Note: the PDK is modified. The flow below ran on IHP SG13G2 with a modified .lib file, in which the cells' delays, pin capacitances and power were randomly rescaled. The results are therefore not those of the original IHP SG13G2. The other PDK files (.lef, .gds, wire RC) are unchanged.

**src/rtl/cache_assoc.sv**
```systemverilog
// ============================================================================
// cache_assoc : blocking write-back / write-allocate set-associative cache with
// tree-pLRU replacement. CACHE_ASSOC_PERF_CNT_EN builds hit/miss counters.
// Revision: 1.0
// ============================================================================
`default_nettype none

module cache_assoc #(
  parameter int NUM_WAYS   = 2,
  parameter int NUM_SETS   = 8,
  parameter int LINE_BYTES = 16
) (
  input  logic                      clk,
  input  logic                      reset,
  input  logic                      mem_read,
  input  logic                      mem_write,
  input  logic [1:0]                mem_byte_enable,
  input  logic [15:0]               mem_address,
  input  logic [15:0]               mem_wdata,
  output logic [15:0]               mem_rdata,
  output logic                      mem_resp,
  output logic                      pmem_read,
  output logic                      pmem_write,
  output logic [15:0]               pmem_address,
  output logic [8*LINE_BYTES-1:0]   pmem_wdata,
  input  logic [8*LINE_BYTES-1:0]   pmem_rdata,
  input  logic                      pmem_resp,
  output logic [15:0]               perf_hits,
  output logic [15:0]               perf_misses
);

  localparam int OFS       = $clog2(LINE_BYTES);
  localparam int IDX       = $clog2(NUM_SETS);
  localparam int TAG       = 16 - OFS - IDX;
  localparam int LINE_BITS = 8 * LINE_BYTES;
  localparam int WAYW      = (NUM_WAYS > 1) ? $clog2(NUM_WAYS) : 1;
  localparam int PLRU      = (NUM_WAYS > 1) ? NUM_WAYS - 1 : 1;

  localparam logic [1:0] S_IDLE = 2'd0;
  localparam logic [1:0] S_WB   = 2'd1;
  localparam logic [1:0] S_FILL = 2'd2;

  logic [1:0]                        state_q, state_d;
  logic [NUM_WAYS-1:0][NUM_SETS-1:0] valid_q, dirty_q;
  logic [TAG-1:0]                    tag_q  [NUM_WAYS][NUM_SETS];
  logic [LINE_BITS-1:0]              data_q [NUM_WAYS][NUM_SETS];
  logic [NUM_SETS-1:0][PLRU-1:0]     plru_q;
  logic [WAYW-1:0]                   victim_q;
  logic [15:OFS]                     addr_q;

  logic [TAG-1:0]       req_tag, fill_tag;
  logic [IDX-1:0]       req_idx, fill_idx;
  logic [OFS-2:0]       req_word;
  logic                 req, hit, hit_ok, wr_hit, fill_we, wb_done, miss_start;
  logic [WAYW-1:0]      hit_way, victim, plru_vict;
  logic [PLRU-1:0]      plru_cur, plru_new;
  logic [LINE_BITS-1:0] hit_line, merged;
  logic [15:0]          rd_word;
  logic                 unused_addr0;

  assign req_tag      = mem_address[15:OFS+IDX];
  assign req_idx      = mem_address[OFS+IDX-1:OFS];
  assign req_word     = mem_address[OFS-1:1];
  assign fill_tag     = addr_q[15:OFS+IDX];
  assign fill_idx     = addr_q[OFS+IDX-1:OFS];
  assign req          = mem_read | mem_write;
  assign unused_addr0 = mem_address[0];

  always_comb begin
    hit     = 1'b0;
    hit_way = '0;
    for (int w = NUM_WAYS - 1; w >= 0; w--) begin
      if (valid_q[w][req_idx] && (tag_q[w][req_idx] == req_tag)) begin
        hit     = 1'b1;
        hit_way = WAYW'(w);
      end
    end
  end

  assign hit_line = data_q[hit_way][req_idx];
  assign rd_word  = hit_line[{req_word, 4'h0} +: 16];
  assign plru_cur = plru_q[req_idx];

  always_comb begin
    merged = hit_line;
    if (mem_byte_enable[0]) merged[{req_word, 4'h0} +: 8] = mem_wdata[7:0];
    if (mem_byte_enable[1]) merged[{req_word, 4'h8} +: 8] = mem_wdata[15:8];
  end

  // Tree bits point at the next victim; an access flips the path away from it.
  if (NUM_WAYS == 4) begin : g_plru4
    assign plru_vict = plru_cur[0] ? {1'b1, plru_cur[2]} : {1'b0, plru_cur[1]};
    always_comb begin
      plru_new    = plru_cur;
      plru_new[0] = ~hit_way[1];
      if (hit_way[1]) plru_new[2] = ~hit_way[0];
      else            plru_new[1] = ~hit_way[0];
    end
  end else if (NUM_WAYS == 2) begin : g_plru2
    assign plru_vict = plru_cur[0];
    assign plru_new  = ~hit_way;
  end else begin : g_plru1
    assign plru_vict = 1'b0;
    assign plru_new  = 1'b0;
  end

  // Lowest-index invalid way wins over the pLRU choice.
  always_comb begin
    victim = plru_vict;
    for (int w = NUM_WAYS - 1; w >= 0; w--) begin
      if (!valid_q[w][req_idx]) victim = WAYW'(w);
    end
  end

  assign hit_ok  = (state_q == S_IDLE) && req && hit;
  assign wr_hit  = hit_ok && mem_write && (mem_byte_enable != 2'b00);
  assign fill_we = (state_q == S_FILL) && pmem_resp;
  assign wb_done = (state_q == S_WB) && pmem_resp;

  always_comb begin
    state_d      = state_q;
    mem_resp     = 1'b0;
    mem_rdata    = '0;
    pmem_read    = 1'b0;
    pmem_write   = 1'b0;
    pmem_address = '0;
    pmem_wdata   = '0;
    miss_start   = 1'b0;
    case (state_q)
      S_IDLE: begin
        if (req) begin
          if (hit) begin
            mem_resp = 1'b1;
            if (!mem_write) mem_rdata = rd_word;
          end else begin
            miss_start = 1'b1;
            state_d    = (valid_q[victim][req_idx] && dirty_q[victim][req_idx]) ? S_WB : S_FILL;
          end
        end
      end
      S_WB: begin
        pmem_write   = 1'b1;
        pmem_address = {tag_q[victim_q][fill_idx], fill_idx, {OFS{1'b0}}};
        pmem_wdata   = data_q[victim_q][fill_idx];
        if (pmem_resp) state_d = S_FILL;
      end
      S_FILL: begin
        pmem_read    = 1'b1;
        pmem_address = {addr_q, {OFS{1'b0}}};
        if (pmem_resp) state_d = S_IDLE;
      end
      default: state_d = S_IDLE;
    endcase
  end

  always_ff @(posedge clk) begin
    if (reset) begin
      state_q  <= S_IDLE;
      valid_q  <= '0;
      dirty_q  <= '0;
      plru_q   <= '0;
      victim_q <= '0;
      addr_q   <= '0;
    end else begin
      state_q <= state_d;
      if (miss_start) begin
        victim_q <= victim;
        addr_q   <= mem_address[15:OFS];
      end
      if (hit_ok) plru_q[req_idx] <= plru_new;
      if (wr_hit) dirty_q[hit_way][req_idx] <= 1'b1;
      if (wb_done) dirty_q[victim_q][fill_idx] <= 1'b0;
      if (fill_we) begin
        valid_q[victim_q][fill_idx] <= 1'b1;
        dirty_q[victim_q][fill_idx] <= 1'b0;
      end
    end
  end

  // Tag/data arrays carry no reset; valid bits qualify them.
  always_ff @(posedge clk) begin
    if (!reset) begin
      if (fill_we) begin
        tag_q[victim_q][fill_idx]  <= fill_tag;
        data_q[victim_q][fill_idx] <= pmem_rdata;
      end else if (wr_hit) begin
        data_q[hit_way][req_idx] <= merged;
      end
    end
  end

`ifdef CACHE_ASSOC_PERF_CNT_EN
  logic [15:0] hits_q, misses_q;
  logic        refill_q;

  // The completion cycle right after a fill belongs to the miss, not a new hit.
  always_ff @(posedge clk) begin
    if (reset) begin
      hits_q   <= '0;
      misses_q <= '0;
      refill_q <= 1'b0;
    end else begin
      if (fill_we)                refill_q <= 1'b1;
      else if (state_q == S_IDLE) refill_q <= 1'b0;
      if (hit_ok && !refill_q && (hits_q != 16'hFFFF)) hits_q <= hits_q + 16'd1;
      if (miss_start && (misses_q != 16'hFFFF)) misses_q <= misses_q + 16'd1;
    end
  end

  assign perf_hits   = hits_q;
  assign perf_misses = misses_q;
`else
  assign perf_hits   = '0;
  assign perf_misses = '0;
`endif

endmodule

`default_nettype wire

```
**config.mk**
```make
export PLATFORM = ihp-sg13g2
export DESIGN_NAME = cache_assoc
export DESIGN_NICKNAME = d
export VERILOG_FILES = /design/src/rtl/cache_assoc.sv
export SDC_FILE = /design/constraint.sdc
export NUM_CORES = 2
export LEC_CHECK = 0
export BUFFER_PORTS_ARGS = -buffer_cell sg13g2_buf_2
export CAP_MARGIN = 20
export CELL_PAD_IN_SITES_DETAIL_PLACEMENT = 1
export CELL_PAD_IN_SITES_GLOBAL_PLACEMENT = 1
export CORE_MARGIN = 24
export CORE_UTILIZATION = 47
export CTS_BUF_LIST = sg13g2_buf_2
export CTS_CLUSTER_DIAMETER = 120
export CTS_CLUSTER_SIZE = 6
export DETAILED_ROUTE_END_ITERATION = 10
export LIB_FILES = /design/modified/sg13g2_stdcell_typ_1p20V_25C.lib
export PLACE_DENSITY = 0.77
export SKIP_LAST_GASP = 1
export SYNTH_ARGS = -nofsm -noshare
export SYNTH_HDL_FRONTEND = slang
export SYNTH_SLANG_ARGS = --single-unit
```
**constraint.sdc**
```tcl
create_clock -name clk -period 2.9 [get_ports clk]
set_input_delay 0.87 -clock clk [delete_from_list [all_inputs] [get_ports clk]]
set_output_delay 0.87 -clock clk [all_outputs]
set_load 0.05 [all_outputs]
```
**ihp-sg13g2_excerpts/config.mk**
```make
# Some lines of ihp-sg13g2/config.mk
# A value set with ?= is a default, which the design's own settings replace.
export DONT_USE_CELLS += \
sg13g2_lgcp_1 \
sg13g2_sighold \
sg13g2_slgcp_1 \
sg13g2_dfrbp_2
export MIN_ROUTING_LAYER    ?= Metal2
export MAX_ROUTING_LAYER    ?= Metal5
```
**ihp-sg13g2_excerpts/tech.lef**
```lef
# Some lines of ihp-sg13g2/lef/sg13g2_tech.lef
LAYER Metal1
  TYPE ROUTING ;
  DIRECTION HORIZONTAL ;
  PITCH 0.42 ;
  WIDTH 0.16 ;
END Metal1
LAYER Metal2
  TYPE ROUTING ;
  DIRECTION VERTICAL ;
  PITCH 0.48 ;
  WIDTH 0.20 ;
END Metal2
LAYER Metal3
  TYPE ROUTING ;
  DIRECTION HORIZONTAL ;
  PITCH 0.42 ;
  WIDTH 0.20 ;
END Metal3
LAYER Metal4
  TYPE ROUTING ;
  DIRECTION VERTICAL ;
  PITCH 0.48 ;
  WIDTH 0.20 ;
END Metal4
LAYER Metal5
  TYPE ROUTING ;
  DIRECTION HORIZONTAL ;
  PITCH 0.42 ;
  WIDTH 0.20 ;
END Metal5
# Some lines of ihp-sg13g2/lef/sg13g2_stdcell.lef
SITE CoreSite
  CLASS CORE ;
  SIZE 0.48 BY 3.78 ;
END CoreSite
```
**ihp-sg13g2_excerpts/setRC.tcl**
```tcl
# Some lines of ihp-sg13g2/setRC.tcl
# kohm/um and pF/um, for estimates until the routed wires are extracted.
set_layer_rc -layer Metal2 -resistance 2.53519E-03 -capacitance 1.69121E-04
set_layer_rc -layer Metal3 -resistance 1.54329E-03 -capacitance 1.82832E-04
set_layer_rc -layer Metal4 -resistance 6.31424E-04 -capacitance 1.66454E-04
set_layer_rc -layer Metal5 -resistance 6.84051E-04 -capacitance 8.57431E-05
set_wire_rc -signal -resistance 2.07259E-03 -capacitance 1.73072E-04
set_wire_rc -clock -resistance 2.48603E-03 -capacitance 1.44812E-04
```
**ihp-sg13g2_excerpts/modified/cells.lib**
```liberty
/* modified .lib: these are not the original PDK's values */
/* An excerpt, not the whole library; the values are the modified ones that the flow read. Cells:
   for some kinds of gate, the type with the most instances after synthesis. It also covers part of
   the worst setup path after layout. Some of that path's arcs have their delay table, with only the
   index points near the path's slews and loads. Of an arc's conditions, only those that set its
   delay on the path are kept. Further tables are examples, with their first few index points only.
   Everything else is left out. */
/* /design/modified/sg13g2_stdcell_typ_1p20V_25C.lib (modified) */
library (sg13g2_stdcell_typ_1p20V_25C) {
  delay_model : table_lookup;
  capacitive_load_unit (1,pf);
  leakage_power_unit : "1pW";
  time_unit : "1ns";
  voltage_unit : "1V";
  nom_voltage : 1.2;
  power_lut_template (POWER_7x7ds1) {
    variable_1 : input_transition_time;
    variable_2 : total_output_net_capacitance;
  }
  lu_table_template (TIMING_DELAY_7x7ds1) {
    variable_1 : input_net_transition;
    variable_2 : total_output_net_capacitance;
  }
  power_lut_template (passive_POWER_7x1ds1) {
    variable_1 : input_transition_time;
  }
  cell (sg13g2_a221oi_1) {
    area : 14.5152;
    pin (Y) {
      direction : "output";
      function : "!((A1*A2)+(B1*B2)+C1)";
      max_capacitance : 0.3;
      timing () {
        related_pin : "B1";
        timing_sense : negative_unate;
        timing_type : combinational;
        when : "(A1 * !A2 * B2 * !C1)";
        cell_fall (TIMING_DELAY_7x7ds1) {
          index_1 ("0.0186, 0.0966");
          index_2 ("0.001, 0.0234");
          values ( \
            "0.0242203, 0.0744878", \
            "0.0409347, 0.0969195" \
          );
        }
      }
    }
    pin (A1) {
      direction : "input";
      capacitance : 0.00332254;
    }
    pin (A2) {
      direction : "input";
      capacitance : 0.00336277;
    }
    pin (B1) {
      direction : "input";
      capacitance : 0.00327547;
    }
    pin (B2) {
      direction : "input";
      capacitance : 0.00338306;
    }
    pin (C1) {
      direction : "input";
      capacitance : 0.00319861;
    }
  }
  cell (sg13g2_a22oi_1) {
    area : 10.8486;
    cell_leakage_power : 162.472;
    pin (Y) {
      direction : "output";
      function : "!((A1*A2)+(B1*B2))";
      max_capacitance : 0.3;
    }
    pin (A1) {
      direction : "input";
      capacitance : 0.00347604;
    }
    pin (A2) {
      direction : "input";
      capacitance : 0.00346717;
    }
    pin (B1) {
      direction : "input";
      capacitance : 0.00340241;
    }
    pin (B2) {
      direction : "input";
      capacitance : 0.00337724;
    }
  }
  cell (sg13g2_and2_1) {
    area : 9.072;
    cell_leakage_power : 149.995;
    pin (X) {
      direction : "output";
      function : "(A*B)";
      max_capacitance : 0.3;
    }
    pin (A) {
      direction : "input";
      capacitance : 0.00231373;
    }
    pin (B) {
      direction : "input";
      capacitance : 0.00230787;
    }
  }
  cell (sg13g2_and3_1) {
    area : 12.7008;
    pin (X) {
      direction : "output";
      function : "(A*B*C)";
      max_capacitance : 0.3;
      timing () {
        related_pin : "B";
        timing_sense : positive_unate;
        timing_type : combinational;
        cell_rise (TIMING_DELAY_7x7ds1) {
          index_1 ("0.174, 0.3294, 0.6408");
          index_2 ("0.001, 0.0234, 0.039");
          values ( \
            "0.0930592, 0.140549, 0.167537", \
            "0.113781, 0.16317, 0.190096", \
            "0.143269, 0.196962, 0.223979" \
          );
        }
      }
    }
    pin (A) {
      direction : "input";
      capacitance : 0.00230751;
    }
    pin (B) {
      direction : "input";
      capacitance : 0.00228811;
    }
    pin (C) {
      direction : "input";
      capacitance : 0.00229546;
    }
  }
  cell (sg13g2_buf_1) {
    area : 7.2576;
    cell_leakage_power : 137.896;
    pin (X) {
      direction : "output";
      function : "A";
      max_capacitance : 0.3;
    }
    pin (A) {
      direction : "input";
      capacitance : 0.00226339;
    }
  }
  cell (sg13g2_buf_8) {
    area : 23.5872;
    pin (X) {
      direction : "output";
      function : "A";
      max_capacitance : 2.4;
      timing () {
        related_pin : "A";
        timing_sense : positive_unate;
        timing_type : combinational;
        cell_rise (TIMING_DELAY_7x7ds1) {
          index_1 ("0.174, 0.3294, 0.6408, 1.263");
          index_2 ("0.001, 0.1872");
          values ( \
            "0.0946208, 0.155405", \
            "0.123075, 0.18743", \
            "0.162307, 0.234306", \
            "0.215607, 0.30171" \
          );
        }
      }
    }
    pin (A) {
      direction : "input";
      capacitance : 0.00856578;
    }
  }
  cell (sg13g2_dfrbpq_1) {
    area : 48.9888;
    cell_leakage_power : 709.617;
    pin (Q) {
      direction : "output";
      function : "IQ";
      max_capacitance : 0.3;
      timing () {
        related_pin : "CLK";
        timing_sense : non_unate;
        timing_type : rising_edge;
        cell_rise (TIMING_DELAY_7x7ds1) {
          index_1 ("0.0186, 0.0966, 0.174");
          index_2 ("0.001, 0.0234, 0.039");
          values ( \
            "0.139118, 0.197185, 0.235736", \
            "0.172556, 0.231135, 0.269789", \
            "0.195401, 0.253873, 0.292517" \
          );
        }
      }
    }
    pin (CLK) {
      direction : "input";
      capacitance : 0.00299125;
      internal_power () {
        rise_power (passive_POWER_7x1ds1) {
          index_1 ("0.0186, 0.0966, 0.174");
          values ( \
            "0.0143608, 0.0138587, 0.013893" \
          );
        }
      }
    }
    pin (D) {
      direction : "input";
      capacitance : 0.00153319;
    }
    pin (RESET_B) {
      direction : "input";
      capacitance : 0.00549359;
    }
    ff (IQ,IQN) {
      clear : "RESET_B'";
      clocked_on : "CLK";
      next_state : "D";
    }
  }
  cell (sg13g2_inv_1) {
    area : 5.4432;
    cell_leakage_power : 135.457;
    pin (Y) {
      direction : "output";
      function : "!(A)";
      max_capacitance : 0.3;
      timing () {
        related_pin : "A";
        timing_sense : negative_unate;
        timing_type : combinational;
        cell_rise (TIMING_DELAY_7x7ds1) {
          index_1 ("0.0186, 0.0966, 0.174");
          index_2 ("0.001, 0.0234, 0.039");
          values ( \
            "0.01748, 0.0721624, 0.108916", \
            "0.0338584, 0.108272, 0.146491", \
            "0.0420404, 0.136876, 0.179551" \
          );
        }
      }
    }
    pin (A) {
      direction : "input";
      capacitance : 0.00341227;
    }
  }
  cell (sg13g2_mux2_1) {
    area : 18.144;
    cell_leakage_power : 487.751;
    pin (X) {
      direction : "output";
      function : "(!S*A0)+(S*A1)";
      max_capacitance : 0.3;
      timing () {
        related_pin : "S";
        timing_sense : negative_unate;
        timing_type : combinational;
        when : "(A0 * !A1)";
        cell_rise (TIMING_DELAY_7x7ds1) {
          index_1 ("0.0186, 0.0966");
          index_2 ("0.001, 0.0234, 0.039");
          values ( \
            "0.0589366, 0.09425, 0.116528", \
            "0.0759201, 0.111287, 0.133572" \
          );
        }
      }
      internal_power () {
        related_pin : "S";
        rise_power (POWER_7x7ds1) {
          index_1 ("0.0186, 0.0966");
          index_2 ("0.001, 0.0234, 0.039");
          values ( \
            "0.014069, 0.0146589, 0.0147015", \
            "0.0139274, 0.0144874, 0.014578" \
          );
        }
      }
    }
    pin (A0) {
      direction : "input";
      capacitance : 0.00264152;
    }
    pin (A1) {
      direction : "input";
      capacitance : 0.00274038;
    }
    pin (S) {
      direction : "input";
      capacitance : 0.00479779;
    }
  }
  cell (sg13g2_nand2_1) {
    area : 7.2576;
    cell_leakage_power : 120.243;
    pin (Y) {
      direction : "output";
      function : "!(A*B)";
      max_capacitance : 0.3;
    }
    pin (A) {
      direction : "input";
      capacitance : 0.00288593;
    }
    pin (B) {
      direction : "input";
      capacitance : 0.00297812;
    }
  }
  cell (sg13g2_nand3_1) {
    area : 9.072;
    pin (Y) {
      direction : "output";
      function : "!(A*B*C)";
      max_capacitance : 0.3;
      timing () {
        related_pin : "C";
        timing_sense : negative_unate;
        timing_type : combinational;
        cell_rise (TIMING_DELAY_7x7ds1) {
          index_1 ("0.0186, 0.0966");
          index_2 ("0.001, 0.0234");
          values ( \
            "0.021029, 0.064249", \
            "0.0413749, 0.0935266" \
          );
        }
      }
    }
    pin (A) {
      direction : "input";
      capacitance : 0.00287977;
    }
    pin (B) {
      direction : "input";
      capacitance : 0.00300949;
    }
    pin (C) {
      direction : "input";
      capacitance : 0.00297917;
    }
  }
  cell (sg13g2_nor2_1) {
    area : 7.2576;
    cell_leakage_power : 176.627;
    pin (Y) {
      direction : "output";
      function : "!(A+B)";
      max_capacitance : 0.3;
      timing () {
        related_pin : "A";
        timing_sense : negative_unate;
        timing_type : combinational;
        cell_rise (TIMING_DELAY_7x7ds1) {
          index_1 ("0.0186, 0.0966");
          index_2 ("0.001, 0.0234");
          values ( \
            "0.030622, 0.126229", \
            "0.0478957, 0.148949" \
          );
        }
      }
    }
    pin (A) {
      direction : "input";
      capacitance : 0.00322312;
    }
    pin (B) {
      direction : "input";
      capacitance : 0.0030942;
    }
  }
  cell (sg13g2_o21ai_1) {
    area : 9.072;
    cell_leakage_power : 160.833;
    pin (Y) {
      direction : "output";
      function : "!((A1+A2)*B1)";
      max_capacitance : 0.3;
      timing () {
        related_pin : "B1";
        timing_sense : negative_unate;
        timing_type : combinational;
        when : "(!A1 * A2)";
        cell_rise (TIMING_DELAY_7x7ds1) {
          index_1 ("0.0186, 0.0966, 0.174");
          index_2 ("0.001, 0.0234, 0.039");
          values ( \
            "0.0144162, 0.0571247, 0.0858831", \
            "0.0274956, 0.0809908, 0.110375", \
            "0.0343818, 0.100898, 0.132688" \
          );
        }
      }
      internal_power () {
        related_pin : "B1";
        rise_power (POWER_7x7ds1) {
          index_1 ("0.0186, 0.0966");
          index_2 ("0.001, 0.0234");
          values ( \
            "0.00283087, 0.00368933", \
            "0.0025745, 0.00329479" \
          );
        }
      }
    }
    pin (A1) {
      direction : "input";
      capacitance : 0.00357384;
    }
    pin (A2) {
      direction : "input";
      capacitance : 0.00354104;
    }
    pin (B1) {
      direction : "input";
      capacitance : 0.00340221;
    }
  }
  cell (sg13g2_or2_1) {
    area : 9.072;
    cell_leakage_power : 172.343;
    pin (X) {
      direction : "output";
      function : "(A+B)";
      max_capacitance : 0.3;
      timing () {
        related_pin : "A";
        timing_sense : positive_unate;
        timing_type : combinational;
        cell_rise (TIMING_DELAY_7x7ds1) {
          index_1 ("0.0186, 0.0966, 0.174");
          index_2 ("0.001, 0.0234");
          values ( \
            "0.0377657, 0.0819685", \
            "0.0626654, 0.107219", \
            "0.078723, 0.123859" \
          );
        }
      }
    }
    pin (A) {
      direction : "input";
      capacitance : 0.00291312;
    }
    pin (B) {
      direction : "input";
      capacitance : 0.0027106;
    }
  }
  cell (sg13g2_tiehi) {
    area : 7.2576;
    cell_leakage_power : 66.1954;
    pin (L_HI) {
      direction : "output";
      function : "1";
    }
  }
  cell (sg13g2_xnor2_1) {
    area : 14.5152;
    cell_leakage_power : 239.563;
    pin (Y) {
      direction : "output";
      function : "!(A^B)";
      max_capacitance : 0.3;
    }
    pin (A) {
      direction : "input";
      capacitance : 0.00477852;
    }
    pin (B) {
      direction : "input";
      capacitance : 0.00432506;
    }
  }
  cell (sg13g2_xor2_1) {
    area : 14.5152;
    pin (X) {
      direction : "output";
      function : "(A^B)";
      max_capacitance : 0.3;
      timing () {
        related_pin : "B";
        timing_sense : non_unate;
        timing_type : combinational;
        cell_fall (TIMING_DELAY_7x7ds1) {
          index_1 ("0.0186, 0.0966");
          index_2 ("0.001, 0.0234");
          values ( \
            "0.0265499, 0.0912227", \
            "0.0465206, 0.119768" \
          );
        }
      }
    }
    pin (A) {
      direction : "input";
      capacitance : 0.00488348;
    }
    pin (B) {
      direction : "input";
      capacitance : 0.00436527;
    }
  }
}
```
# results with the modified .lib
The excerpt's cells in the synthesized netlist
Instances and area
  dfrbpq_1: count 2248, area 110126.8 um2
  o21ai_1: count 1957, area 17753.9 um2
  nand2_1: count 1955, area 14188.6 um2
  mux2_1: count 1341, area 24331.1 um2
  a22oi_1: count 1336, area 14493.7 um2
  buf_1: count 616, area 4470.7 um2
  nor2_1: count 574, area 4165.9 um2
  buf_8: count 359, area 8467.8 um2
  and2_1: count 261, area 2367.8 um2
  nand3_1: count 248, area 2249.9 um2
  a221oi_1: count 240, area 3483.6 um2
  inv_1: count 61, area 332.0 um2
  or2_1: count 25, area 226.8 um2
  and3_1: count 13, area 165.1 um2
  xnor2_1: count 8, area 116.1 um2
  xor2_1: count 3, area 43.5 um2
  tiehi: count 1, area 7.3 um2
  other types (24): count 1846, area 24434.5 um2
  all cells: count 13092, area 231425.2 um2

Cell delays on the worst setup path of the routed design
Extracted parasitics: loads include the wires, and delays are computed at the effective capacitance, not at the whole load.
Start of the path
  path kind: input-to-output
  arrival at the input port: 0.8700 ns
Arc by arc
  buf_4: timing arc A->X, transitions rise->rise, input wire delay 0.0001 ns, input slew 0.0002 ns, load capacitance 0.1077 pF, arc delay 0.1105 ns, output arrival 0.9806 ns
  buf_1: timing arc A->X, transitions rise->rise, input wire delay 0.0119 ns, input slew 0.0980 ns, load capacitance 0.0130 pF, arc delay 0.0949 ns, output arrival 1.0874 ns
  buf_1: timing arc A->X, transitions rise->rise, input wire delay 0.0002 ns, input slew 0.0499 ns, load capacitance 0.0616 pF, arc delay 0.1874 ns, output arrival 1.2750 ns
  and3_1: timing arc B->X, transitions rise->rise, input wire delay 0.0006 ns, input slew 0.2040 ns, load capacitance 0.0120 pF, arc delay 0.1206 ns, output arrival 1.3961 ns
  a22oi_1: timing arc A2->Y, transitions rise->fall, input wire delay 0.0002 ns, input slew 0.0413 ns, load capacitance 0.0095 pF, arc delay 0.0497 ns, output arrival 1.4460 ns
  o21ai_1: timing arc B1->Y, transitions fall->rise, input wire delay 0.0002 ns, input slew 0.0456 ns, load capacitance 0.0079 pF, arc delay 0.0333 ns, output arrival 1.4794 ns
  xor2_1: timing arc B->X, transitions rise->fall, input wire delay 0.0001 ns, input slew 0.0625 ns, load capacitance 0.0042 pF, arc delay 0.0476 ns, output arrival 1.5271 ns
  a21oi_1: timing arc B1->Y, transitions fall->rise, input wire delay 0.0000 ns, input slew 0.0350 ns, load capacitance 0.0175 pF, arc delay 0.0794 ns, output arrival 1.6065 ns
  nand4_1: timing arc B->Y, transitions rise->fall, input wire delay 0.0001 ns, input slew 0.0885 ns, load capacitance 0.0368 pF, arc delay 0.2561 ns, output arrival 1.8627 ns
  buf_4: timing arc A->X, transitions fall->fall, input wire delay 0.0014 ns, input slew 0.2815 ns, load capacitance 0.0188 pF, arc delay 0.1298 ns, output arrival 1.9939 ns
  and2_2: timing arc A->X, transitions fall->fall, input wire delay 0.0002 ns, input slew 0.0316 ns, load capacitance 0.0530 pF, arc delay 0.0893 ns, output arrival 2.0835 ns
  buf_8: timing arc A->X, transitions fall->fall, input wire delay 0.0004 ns, input slew 0.0559 ns, load capacitance 0.0533 pF, arc delay 0.0786 ns, output arrival 2.1626 ns
  buf_16: timing arc A->X, transitions fall->fall, input wire delay 0.0020 ns, input slew 0.0285 ns, load capacitance 0.0403 pF, arc delay 0.0596 ns, output arrival 2.2241 ns
  buf_16: timing arc A->X, transitions fall->fall, input wire delay 0.0015 ns, input slew 0.0189 ns, load capacitance 0.0562 pF, arc delay 0.0577 ns, output arrival 2.2834 ns
  buf_1: timing arc A->X, transitions fall->fall, input wire delay 0.0030 ns, input slew 0.0210 ns, load capacitance 0.0055 pF, arc delay 0.0518 ns, output arrival 2.3381 ns
  mux2_1: timing arc S->X, transitions fall->rise, input wire delay 0.0000 ns, input slew 0.0211 ns, load capacitance 0.0047 pF, arc delay 0.0652 ns, output arrival 2.4033 ns
  a221oi_1: timing arc B1->Y, transitions rise->fall, input wire delay 0.0000 ns, input slew 0.0197 ns, load capacitance 0.0172 pF, arc delay 0.0608 ns, output arrival 2.4642 ns
  nand3_1: timing arc C->Y, transitions fall->rise, input wire delay 0.0003 ns, input slew 0.0785 ns, load capacitance 0.0061 pF, arc delay 0.0480 ns, output arrival 2.5125 ns
  o21ai_1: timing arc B1->Y, transitions rise->fall, input wire delay 0.0001 ns, input slew 0.0363 ns, load capacitance 0.0039 pF, arc delay 0.0264 ns, output arrival 2.5390 ns
  a221oi_1: timing arc B1->Y, transitions fall->rise, input wire delay 0.0000 ns, input slew 0.0305 ns, load capacitance 0.0528 pF, arc delay 0.2946 ns, output arrival 2.8336 ns
  buf_8: timing arc A->X, transitions rise->rise, input wire delay 0.0047 ns, input slew 0.3728 ns, load capacitance 0.0549 pF, arc delay 0.1470 ns, output arrival 2.9853 ns
At the end point
  arrival time: 2.9865 ns
  data required time: 2.0300 ns
  path slack: -0.9565 ns

# results with the modified .lib
==> results.sh <==
export IMPL_required_ns=2.03
export IMPL_drc_errors=0
export IMPL_numPortBuffers=324
export IMPL_grt_pass1_vias=120600
export IMPL_status="complete, but fails checks"
export IMPL_tightestPinTransition_ns=0.5304
export IMPL_dominantRegCellSynth="dfrbpq_1"
export IMPL_core_area_um2=490700
export IMPL_crit_path_end_kind="primary output"
export IMPL_cp_arrival_ns=2.99
export IMPL_initial_core_util_pct=47.17
export IMPL_grt_max_degree=17
export IMPL_drv_fanout=2
export IMPL_wl_per_cell_um=47.50
export IMPL_holdPathStages=4
export IMPL_clock_sinks=2248
export IMPL_wl_um=845100
export IMPL_fill_cells=31910
export IMPL_firstDrtPassIters=5
export IMPL_ys_seq_area_share_pct=47.59
export IMPL_cap_viol_max_count=0
export IMPL_grt_pass1_wl_um=1135000
export IMPL_place_area_um2=262500
export IMPL_vias_per_cell=7.035
export IMPL_syn_to_final_growth_pct=21.83
export IMPL_fin_ws_ns=-0.9565
export IMPL_yosys_top_cells_area="dfrbpq_1 48%, mux2_1 11%, o21ai_1 7.7%, a22oi_1 6.3%, nand2_1 6.1%"
export IMPL_p_comb_share_pct=9.2
export IMPL_yosysWarnings=1
export IMPL_antenna_found_initial=10
export IMPL_cp_max_fo=8
export IMPL_power_total_mw=74.70
export IMPL_n_tap_cell=0
export IMPL_pin_count=362
export IMPL_antenna_left=0
export IMPL_p_sw_mw=12.38
export IMPL_grt_ovfl_total=0
export IMPL_cts_inserted_buffers=458
export IMPL_power_frac_seq_pct=74.8
export IMPL_synthCells=13090
export IMPL_fin_area_um2=282000
export IMPL_finClkSkew_ns=0.08140
export IMPL_clockBufferDepth=4
export IMPL_fmax_mhz=259.3
export IMPL_rsz0062_at_grt="true"
export IMPL_maxSlewViolCount=0
export IMPL_dp_hpwl_um=653800
export IMPL_post_synth_top_area_fraction_pct=47.59
export IMPL_post_route_period_util_pct=133.0
export IMPL_place_congestion=0.5542
export IMPL_critPathKind="in -> out"
export IMPL_drive_gt1_share_pct=17.29
export IMPL_power_density_nw_per_um2=264.9
export IMPL_setup_viol=27
export IMPL_synth_area_um2=231500
export IMPL_synth_cell_types=41
export IMPL_ys_ff_latch=2248
export IMPL_critPathBufInv=9
export IMPL_cpMostUsedCell="buf_1"
export IMPL_cts_root_buf="buf_2"
export IMPL_slowest_delay_ns=0.29
export IMPL_p_leak_nw=15980
export IMPL_peakVddDrop_mv=6.379
export IMPL_cts_max_level=6
export IMPL_relSlewSlack_pct=78.85
export IMPL_rr_worst_depth=21
export IMPL_drt_initial_drc_count=12340
export IMPL_rows=185
export IMPL_worst_hold_path_type="in -> reg"
export IMPL_violations="max-fanout violations, negative setup slack"
export IMPL_crit_path_cell_trace="buf_4 > buf_1 > buf_1 > and3_1 > a22oi_1 > o21ai_1 > xor2_1 > a21oi_1 > nand4_1 > buf_4 > and2_2 > buf_8 > buf_16 > buf_16 > buf_1 > mux2_1 > a221oi_1 > nand3_1 > o21ai_1 > a221oi_1 > buf_8"
export IMPL_hold_worst_slack_ns=0.2328
export IMPL_start_kind="primary input"
export IMPL_clk_insertion_delay_late_ns=0.90
export IMPL_fp_dieH_um=749.8
export IMPL_critical_path_depth=21
export IMPL_clkTransAtPathRegs_ns=0.07
export IMPL_yosys_area_top_type="dfrbpq_1"
export IMPL_yosys_top_cells_count="2248 x dfrbpq_1, 1957 x o21ai_1, 1955 x nand2_1"
export IMPL_fin_nets=17940
export IMPL_grt_util_all_layers_pct=18.16
export IMPL_postLayoutCoreUtil_pct=57.47
export IMPL_intPower_mw=62.30
export IMPL_dieArea_um2=562200
export IMPL_clkPwrFrac_pct=16.0
export IMPL_fin_crit_ns=3.857
export IMPL_avgSynthCellArea_um2=17.68
export IMPL_die_x_um=749.8
export IMPL_cp_top_family="buffers and inverters"
export IMPL_yosysMostFrequentCell="dfrbpq_1"
export IMPL_vias=125200
export IMPL_switching_share_pct=16.58
export IMPL_hold_violations=0
export IMPL_tritoncts="built"
export IMPL_crit_slowest_cell="a221oi_1"
[flip-flops by register name, indices dropped and copies added (netlist names), named ones only]
signal / flops
plru_q: 8
addr_q: 12
valid_q: 16
state_q: 2
dirty_q: 16
victim_q: 1
tag_q: 144
data_q: 2048
[cell families (layout without fill, tap and decap cells)]
family                 count (synthesis)  count (layout)  share of synthesized area, %
flip-flops                          2248            2248                         47.59
XOR/XNOR                              11              11                       0.06899
AO/OA/AOI/OAI                       4474            4474                         19.24
AND/OR/NAND/NOR                     3296            3296                         11.09
other                                  2            2294                      0.006272
buffers and inverters               1651            4057                         10.36
multiplexers                        1410            1410                         11.65
[area by class of cell]
class / instances / area [um^2] / area share (%)
clock buffer: 465 / 4218 / 1.496
antenna: 10 / 54.43 / 0.01930
timing repair buffer: 3524 / 52130 / 18.49
sequential: 2248 / 110200 / 39.06
multi-input combinational: 9191 / 98470 / 34.91
inverter: 63 / 366.5 / 0.1300
clock inverter: 5 / 41.73 / 0.01480
tie: 2284 / 16580 / 5.878
[worst reg2reg max path, stage by stage, from the launching register on]
cell and delay (ns):
dfrbpq_1 0.20, mux2_1 0.07, mux4_1 0.10, xnor2_1 0.07, buf_1 0.07, nand3_1 0.08
nor4_2 0.25, buf_8 0.12, buf_2 0.06, buf_1 0.06, buf_1 0.12, nand2b_1 0.07
nand3_1 0.10, buf_1 0.13, buf_8 0.10, buf_2 0.11, buf_1 0.10, and2_1 0.09
a21oi_1 0.10, buf_8 0.09, buf_1 0.07, o21ai_1 0.04
[placed cells by master (no fill, tap or decap), types with 736 or more instances in the layout]
master	n
a22oi_1	1336
buf_1	1191
dfrbpq_1	2229
tiehi	2248
buf_8	871
o21ai_1	1957
mux2_1	1334
nand2_1	1932
buf_2	1205
a21oi_1	736
[metrics by stage]
step                      instances  worst slack, ns  setup TNS, ns
after floorplan               15370          -0.2470         -2.751
after global placement        17010           -1.247        -434.22
after detailed placement      17020           -1.240        -434.11
after CTS                     17670          -0.8787         -31.85
after global routing          17790           -1.128         -55.24
final                         17790          -0.9565         -14.34
[final timing paths]
check                                  end                     start  slack (ns)
hold / removal    data_q[0][670]$_DFFE_PP_            pmem_rdata[30]        0.23
setup / recovery              mem_rdata[5]            mem_address[6]       -0.96
setup reg to reg  data_q[1][536]$_DFFE_PP_    tag_q[1][16]$_DFFE_PP_        0.55
hold reg to reg   data_q[1][281]$_DFFE_PP_  data_q[1][281]$_DFFE_PP_        0.25
[power groups by stage]
| stage | logic (mW) | registers [mW] | clock network [mW] |
|---|---|---|---|
| after CTS | 6.28 | 55.9 | 11.4 |
| after global placement | 5.61 | 56.9 | 0 |
| after floorplan | 3.77 | 56.6 | 0 |
| after global routing | 7.13 | 55.9 | 12.7 |
| final | 6.85 | 55.9 | 11.9 |
| after detailed placement | 5.71 | 56.9 | 0 |
[per-layer routing]
| metal | share of wire [%] | routed length, um | vias to the layer above | global-route usage [%] |
|---|---|---|---|---|
| Metal1 | - | - | 55770 | - |
| Metal2 | 43 | 367100 | 60820 | 40.44 |
| Metal3 | 45 | 380500 | 8076 | 30.24 |
| Metal4 | 10 | 87810 | 493 | 2.480 |
| Metal5 | 1.2 | 9762 | - | 0.4801 |
[what timing repair did]
| action | CTS | global route |
|---|---|---|
| hold endpoints to repair | 0 | 6 |
| setup buffers | 195 | 159 |
| setup endpoints to repair | 154 | 158 |
| hold buffers | 0 | 7 |
| gates resized for setup | 1259 | 364 |
| pin swaps | 283 | 248 |
(Power assumes the default switching activity.)
